<file path="config.mk">
export PLATFORM = ihp-sg13g2
export DESIGN_NAME = message_combiner
export DESIGN_NICKNAME = d
export VERILOG_FILES = /design/src/rtl/message_combiner.sv
export SDC_FILE = /design/constraint.sdc
export NUM_CORES = 2
export LEC_CHECK = 0
export ABC_CLOCK_PERIOD_IN_PS = 2400
export BUFFER_PORTS_ARGS = -buffer_cell sg13g2_buf_2
export CAP_MARGIN = 15
export CORE_AREA = 17 17 573 576
export DETAILED_ROUTE_END_ITERATION = 12
export DIE_AREA = 0 0 590 593
export GPL_TIMING_DRIVEN = 0
export MAX_ROUTING_LAYER = Metal4
export PLACE_DENSITY_LB_ADDON = 0.3
export SLEW_MARGIN = 25
export SYNTH_ARGS = -nofsm -noshare
export SYNTH_HDL_FRONTEND = slang
export SYNTH_SLANG_ARGS = --single-unit
</file>
<file path="constraint.sdc">
create_clock -name clk -period 2.4 [get_ports clk]
set_clock_uncertainty 0.2 [all_clocks]
set_input_delay 0.72 -clock clk [delete_from_list [all_inputs] [get_ports clk]]
set_output_delay 0.72 -clock clk [all_outputs]
set_load 0.03 [all_outputs]
</file>
<file path="src/rtl/message_combiner.sv">
// Message combiner: packs N_SLICES consecutive WIDTH-bit slices into one word.
// The first slice goes into the MSBs. Completed words are queued in a circular
// FIFO. Each word is then handed to the consumer through a toggle handshake:
// out_nd flips to present a word, and the consumer sets out_ack equal to
// out_nd to release it.
module message_combiner #(
    parameter int N_SLICES          = 2,
    parameter int LOG_N_SLICES      = 1,
    parameter int WIDTH             = 32,
    parameter int BUFFER_LENGTH     = 32,
    parameter int LOG_BUFFER_LENGTH = 5
) (
    input  logic                      clk,
    input  logic                      rst_n,
    input  logic [WIDTH-1:0]          in_data,
    input  logic                      in_nd,
    output logic [WIDTH*N_SLICES-1:0] out_data,
    output logic                      out_nd,
    input  logic                      out_ack,
    output logic                      error
);

    localparam int MSG_W = WIDTH * N_SLICES;
    localparam logic [LOG_N_SLICES-1:0]    LAST_SLICE = LOG_N_SLICES'(N_SLICES - 1);
    localparam logic [LOG_BUFFER_LENGTH-1:0] LAST_PTR = LOG_BUFFER_LENGTH'(BUFFER_LENGTH - 1);
    localparam logic [LOG_BUFFER_LENGTH:0]   FULL_CNT = (LOG_BUFFER_LENGTH + 1)'(BUFFER_LENGTH);

    // The output side is IDLE when the consumer has acknowledged the last toggle.
    typedef enum logic {
        OUT_IDLE,
        OUT_PENDING
    } out_state_e;

    out_state_e                   out_state;

    logic [LOG_N_SLICES-1:0]      slice_cnt_q, slice_cnt_d;
    logic [MSG_W-1:0]             partial_q, partial_d;
    logic [LOG_BUFFER_LENGTH-1:0] wr_ptr_q, wr_ptr_d;
    logic [LOG_BUFFER_LENGTH-1:0] rd_ptr_q, rd_ptr_d;
    logic [LOG_BUFFER_LENGTH:0]   count_q, count_d;
    logic [MSG_W-1:0]             out_data_q, out_data_d;
    logic                         out_nd_q, out_nd_d;
    logic                         error_q, error_d;

    logic [MSG_W-1:0]             mem [BUFFER_LENGTH];
    logic [MSG_W-1:0]             full_word;
    logic                         word_done;
    logic                         wr_en;
    logic                         pop;

    // Next-state logic: slice assembly, FIFO bookkeeping and output handshake.
    always_comb begin
        // NOTE: every combinational output gets a default first so no path leaves it unassigned (no latch).
        slice_cnt_d = slice_cnt_q;
        partial_d   = partial_q;
        wr_ptr_d    = wr_ptr_q;
        rd_ptr_d    = rd_ptr_q;
        count_d     = count_q;
        out_data_d  = out_data_q;
        out_nd_d    = out_nd_q;
        error_d     = error_q;
        word_done   = 1'b0;

        out_state = (out_ack == out_nd_q) ? OUT_IDLE : OUT_PENDING;

        // The last slice lands in the LSBs and bypasses the partial register.
        full_word              = partial_q;
        full_word[WIDTH-1:0]   = in_data;

        if (in_nd) begin
            if (slice_cnt_q == LAST_SLICE) begin
                word_done   = 1'b1;
                slice_cnt_d = '0;
            end else begin
                partial_d[(N_SLICES - 1 - int'(slice_cnt_q)) * WIDTH +: WIDTH] = in_data;
                slice_cnt_d = slice_cnt_q + 1'b1;
            end
        end

        // A word written this edge is not visible to the pop until the next edge.
        pop   = (out_state == OUT_IDLE) && (count_q != '0);
        wr_en = word_done && ((count_q != FULL_CNT) || pop);

        // A full FIFO with no simultaneous pop drops the word; the flag is sticky.
        if (word_done && !wr_en) begin
            error_d = 1'b1;
        end

        if (wr_en) begin
            wr_ptr_d = (wr_ptr_q == LAST_PTR) ? '0 : wr_ptr_q + 1'b1;
        end

        if (pop) begin
            rd_ptr_d   = (rd_ptr_q == LAST_PTR) ? '0 : rd_ptr_q + 1'b1;
            out_data_d = mem[rd_ptr_q];
            out_nd_d   = ~out_nd_q;
        end

        case ({wr_en, pop})
            2'b10:   count_d = count_q + 1'b1;
            2'b01:   count_d = count_q - 1'b1;
            default: count_d = count_q;
        endcase
    end

    // Control and output registers with synchronous active-low reset.
    always_ff @(posedge clk) begin
        // NOTE: sequential state uses non-blocking assignments so all registers update together at the edge.
        if (!rst_n) begin
            slice_cnt_q <= '0;
            partial_q   <= '0;
            wr_ptr_q    <= '0;
            rd_ptr_q    <= '0;
            count_q     <= '0;
            out_data_q  <= '0;
            out_nd_q    <= 1'b0;
            error_q     <= 1'b0;
        end else begin
            slice_cnt_q <= slice_cnt_d;
            partial_q   <= partial_d;
            wr_ptr_q    <= wr_ptr_d;
            rd_ptr_q    <= rd_ptr_d;
            count_q     <= count_d;
            out_data_q  <= out_data_d;
            out_nd_q    <= out_nd_d;
            error_q     <= error_d;
        end
    end

    // FIFO storage: write the assembled word at the write pointer.
    always_ff @(posedge clk) begin
        // NOTE: the storage array has no reset; occupancy and pointers alone decide which entries are valid.
        if (wr_en) begin
            mem[wr_ptr_q] <= full_word;
        end
    end

    assign out_data = out_data_q;
    assign out_nd   = out_nd_q;
    assign error    = error_q;

endmodule
</file>
* Word level (Yosys, flattened, before mapping)
Memory sizes are Yosys's and may differ from the RTL's. A register that Yosys moved wholly into a read port is not among the register bits.
Cells that the tools add are included.
** Operators by class
- Divide/modulo/power cells :: 0
- Reductions and logical operators :: 9
- Eq/ne operators :: 6
- Magnitude comparators :: 0
- Shift operators :: 2
- Bitwise operators :: 2
- $add $sub $neg :: 7
- Multiply operators :: 0
- Mux-type cells :: 9
** Operators with widths (number)
- $bwmux 64 :: 1
- $shift 32x33->64 const A :: 1
- $shiftx 32x33->64 :: 1
- $neg 7->33 :: 1
- $pmux 6 s2 :: 1
- $add 5x1->5 const B :: 2
- $eq 5x5->1 const B :: 2
- $mux 5 :: 2
- $add 6x1->6 const B :: 1
- $ne 6x6->1 const B :: 1
- $reduce_bool 6->1 :: 1
- $sub 6x1->6 const B :: 1
- $mux 1 :: 5
- $logic_and 1x1->1 :: 3
- $eq 2x1->1 const B :: 1
- $eq 2x2->1 const B :: 1
- $logic_not 1->1 :: 2
- $not 1->1 :: 2
- $reduce_and 2->1 :: 1
- $reduce_bool 2->1 :: 1
- $sub 1x1->2 const A :: 1
- $add 1x1->1 const B :: 1
- $eq 1x1->1 :: 1
- $logic_or 1x1->1 :: 1
** Storage, ports and cells
- Memories :: 1
- Input port bits :: 36
- Bits in latches :: 0
- RAM bits :: 2048
- Output and inout bits :: 66
- ROM bits :: 0
- Flip-flop bits (word level) :: 83
** Memory list
- mem :: words 32, width 64, read ports 1, clocked after Yosys merged registers in 1, wr ports 1, line 45 : logic [MSG_W-1:0] mem [BUFFER_LENGTH];

* Depth between registers and ports, before layout
- Word-level depth :: 6
- Gate-level depth with buffers :: 12
- Mapped depth without buffers :: 6

* Worst setup path after synthesis
Ideal clock, no wire load.
- Path type :: in2reg
- Start point :: input out_ack
- End point :: memory mem[7][13] in the netlist's numbering
- Setup time :: 0.122 ns
- Arrival :: 1.909 ns
- Stages :: 11
- Data required time :: 2.078 ns
- Path slack :: 0.169 ns
- Path through :: xnor2_1 > buf_2 > nor4_2 > nor3_2 > buf_4 > nand3_1 > buf_8 > nor3_2 > buf_16 > buf_16 > mux2_1
** On the way
- Cells in the longest elaborated chain, start to end :: 6
** Ends and longest elaborated chain
- from (decl) :: line 19 : input logic out_ack,
- $eq 1x1->1 :: line 64 : out_state = (out_ack == out_nd_q) ? OUT_IDLE : OUT_PENDING;
- $logic_and 1x1->1 :: line 81 : pop = (out_state == OUT_IDLE) && (count_q != '0);
- $logic_or 1x1->1 :: line 82 : wr_en = word_done && ((count_q != FULL_CNT) || pop);
- $logic_and 1x1->1 :: line 82
- $mux 1 :: line 133 : if (wr_en) begin
- $mux 1 (implied by the code) :: line 134 : mem[wr_ptr_q] <= full_word;
- to (decl) :: line 45
Every way passes these cells.

==> flow_summary.rst <==
.. list-table::
   :header-rows: 1

   * - Metric
     - Value
   * - Metal3 WL post-DR
     - 305,700 µm
   * - Most area-hungry cell type in the Yosys netlist
     - dfrbpq_1
   * - Hold_buf cts
     - 0
   * - RD Place Congestion
     - 0.7266
   * - Cells after synthesis
     - 6,794
   * - Via density
     - 7.675
   * - Detailed Place HPWL
     - 501,000 µm
   * - Number of failing setup endpoints in the final timing report
     - 348
   * - Violations in the final reports
     - max-fanout violations, negative setup slack
   * - Final TNS setup
     - -8743 ps
   * - Final Routed Wirelength
     - 662,400 µm
   * - Number of antenna violations at the first check in global routing
     - 21
   * - Inserted Clock Buffers
     - 352
   * - Setup crit end kind
     - flip-flop
   * - Share of the synthesized area in the top cell type
     - 0.5736
   * - Maximum fanout along the worst path
     - 8
   * - Clk root buf
     - buf_16
   * - Metal2 wire length
     - between 200,000 and 300,000 µm
   * - First-iteration detailed-routing DRC count
     - 11,644
   * - Critical path class
     - reg2reg
   * - Worst-margin pin slew
     - 850.3 ps
   * - Critical path's slowest cell
     - buf_4
   * - Post-detailed-route wirelength per cell
     - about 66 µm
   * - Area of the multi-input gates
     - 67,590 µm²
   * - Max-fanout violation count
     - 3
   * - Critical Path RT
     - 2520 ps
   * - Number of tap instances
     - 0
   * - Total count of max-transition violations in the final report
     - 0
   * - Proportion of layout cells with a drive suffix above 1
     - 0.1388
   * - Series of cell instances along the critical path
     - buf_2, buf_4, buf_2, buf_2, buf_2, buf_4, mux4_1, a21oi_1, mux4_1, a21oi_1
   * - Final critical delay including setup and external delays
     - 2526 ps
   * - Avg Synthesized Cell Area
     - between 20 and 30 µm²
   * - Number of standard-cell rows in the floorplan
     - 147
   * - Drt drc
     - 0
   * - Maximum clock insertion buffer count
     - 4
   * - Count of H-tree levels built during CTS
     - 6
   * - First-pass GRT wire length
     - 849,700 µm
   * - Flip-flop and latch count after synthesis
     - between 2,000 and 2,500
   * - Sequential-to-total area share from yosys stat
     - 0.5736
   * - Maximum resistive drop on vdd
     - 11,140 µV
   * - Largest net degree at the start of global routing
     - 17
   * - Layout area overhead
     - 23.99%
   * - Register clock-pin slew on the reported worst setup and hold paths
     - about 30 ps
   * - Via Count
     - 77,597
   * - Pwr/cell area
     - around 440 nW/µm²
   * - Antenna viol nets, final
     - 0
   * - Clk Latency, worst-skew pair
     - around 470 ps
   * - Worst hold path type
     - reg2reg
   * - CTS Sinks
     - 2,163
   * - Top flip-flop cell by instance count after synthesis
     - dfrbpq_1
   * - Floorplan die area
     - 349,900 µm²
   * - Initial Util
     - 0.5986
   * - Headroom to the max-slew limit
     - 0.6609
   * - Max-capacitance violation count
     - 0
   * - Post-Place Setup Slack
     - -2351 ps
   * - Height of the chip
     - 593 µm
   * - Filler Cells Inserted
     - 11,104
   * - Metal4 global-route usage
     - 0.06210
   * - Sequential standard cell area
     - 106,000 µm²
   * - CP startpoint kind
     - flip-flop
   * - CTS tree
     - built
   * - Post-synth design cell area
     - 184,700 µm²
   * - Number of I/O port buffers
     - 67
   * - Metal4 Wirelength
     - 100,400 µm
   * - Total of warnings raised by yosys
     - 1
   * - Maximum clock frequency
     - 0.3958 GHz
   * - GRT Total Usage
     - 0.3240
   * - Signal arrival time at the worst endpoint
     - 2650 ps
   * - Most heavily used metal layer in global routing
     - Metal2
   * - Reported leakage power
     - 7024 nW
   * - Drt pass-1 iters
     - 8
   * - Die boundary width
     - slightly below 600 µm
   * - Final hold violations
     - 0
   * - Number of global-route vias before repair
     - 71,631
   * - Remaining Overflow, GRT
     - 0
   * - Placeable core region
     - 308,600 µm²
   * - Result of the run
     - complete, but fails checks
   * - Area contributors post-synth
     - dfrbpq_1 57%, mux2_1 21%, mux4_1 9.1%
   * - Crit share post-route
     - 1.053
   * - Fraction of Metal3 tracks used by global routing
     - 0.3976
   * - Top cell by count, worst path
     - buf_2
   * - Post-synth cell types
     - 33
   * - Count of nets after finishing
     - 10,091
   * - I/O pin cnt
     - 102
   * - Minimum setup slack in the final design
     - -126.3 ps
   * - Metal2 Usage GRT
     - 0.4961
   * - Largest stage delay on the critical path
     - 300 ps
[final cells by class]
type                    instances  share of cell area
diodes                         12           0.0002852
plain buffers                 771             0.05212
clock buffers                 398             0.07882
inverters                       8           0.0002139
multi-input cells            3847              0.2951
flip-flops and latches       2163              0.4626
tie cells                    2163             0.06854
repair buffers                749             0.04229
[worst paths after layout]
path / slack, ps / cells past startpoint / startpoint / end
setup reg to reg: -130 / 10 / rd_ptr_q[0] / out_data[41]
setup / recovery: -130 / 10 / rd_ptr_q[0] / out_data[41]
hold / removal: 90 / 2 / out_data[49] / out_data[49]
hold reg to reg: 90 / 2 / out_data[49] / out_data[49]
[power breakdown]
part / switching, mW / internal [mW]
Combinational: 7.91 / 6.09
Clock: 12.1 / 24.1
Sequential: 0.315 / 49.8
Total: 20.3 / 80.0
[flip-flops by register name, indices dropped and copies added (netlist names)]
register	cells
count_q	6
error	1
mem	2048
out_data	64
out_nd	1
partial_q	32
rd_ptr_q	5
slice_cnt_q	1
wr_ptr_q	5
[placed cells by master, fill, tap and decap left out, types with 247 or more instances in the layout]
| cell | netlist | routed |
|---|---|---|
| buf_4 | 94 | 282 |
| dfrbpq_1 | 2163 | 2160 |
| buf_8 | 156 | 347 |
| buf_2 | 131 | 265 |
| buf_16 | 54 | 461 |
| tiehi | 1 | 2163 |
| buf_1 | 340 | 563 |
| mux4_1 | 439 | 439 |
| mux2_1 | 2147 | 2147 |
| o21ai_1 | 247 | 247 |
[stage by stage]
step | total power, mW | instance area [µm²] | instances | util | hold WS, ps
3_3_place_gp | 61.76 | 201000 | 9023 | 0.6514 | 77.58
2_1_floorplan | 57.75 | 200400 | 8956 | - | 94.73
3_5_place_dp | 63.18 | 206100 | 9690 | 0.6678 | 85.87
6_report | 100.3 | 229100 | 10111 | 0.7422 | 91.70
4_1_cts | 98.60 | 227700 | 10087 | 0.7378 | 95.05
5_1_grt | 100.9 | 229000 | 10108 | 0.7422 | 110.5
[worst max-delay path: cells and delay by family, from the launching register on]
family                 cells  cell delay [ps]
flip-flops                 1              170
buffers and inverters      6             1210
multiplexers               2              580
AO/OA/AOI/OAI              2              230
[per-layer routing]
metal,up-vias,part of all wire
Metal3,7193,0.46
Metal5,-,0
Metal2,38985,0.39
Metal1,31419,-
Metal4,0,0.15
[Yosys cell counts, types with 45 or more instances]
master and n:
o21ai_1 247, buf_2 131, nor2_1 45, mux4_1 439
nand2b_1 246, nand2_1 159, buf_4 94, a22oi_1 80
mux2_1 2147, buf_16 54, buf_1 340, nand3_1 78
buf_8 156, dfrbpq_1 2163, a21oi_1 137, a221oi_1 65
[cells by family after synthesis]
logic type	Yosys count	synth area share
multiplexers	2586	0.3014
flip-flops	2163	0.5736
buffers and inverters	783	0.06059
AND/OR/NAND/NOR	718	0.03456
AO/OA/AOI/OAI	529	0.02866
XOR/XNOR	14	0.001100
other	1	0.00003929
[what timing repair did]
action                                  4_1_cts  5_1_grt
gates resized for setup                     830      201
setup buffers                                 4       18
endpoints found under the setup margin     1781     1438
hold endpoints to repair                      0        0
pin swaps                                     7       10
Power figures use the tool's default switching activity.
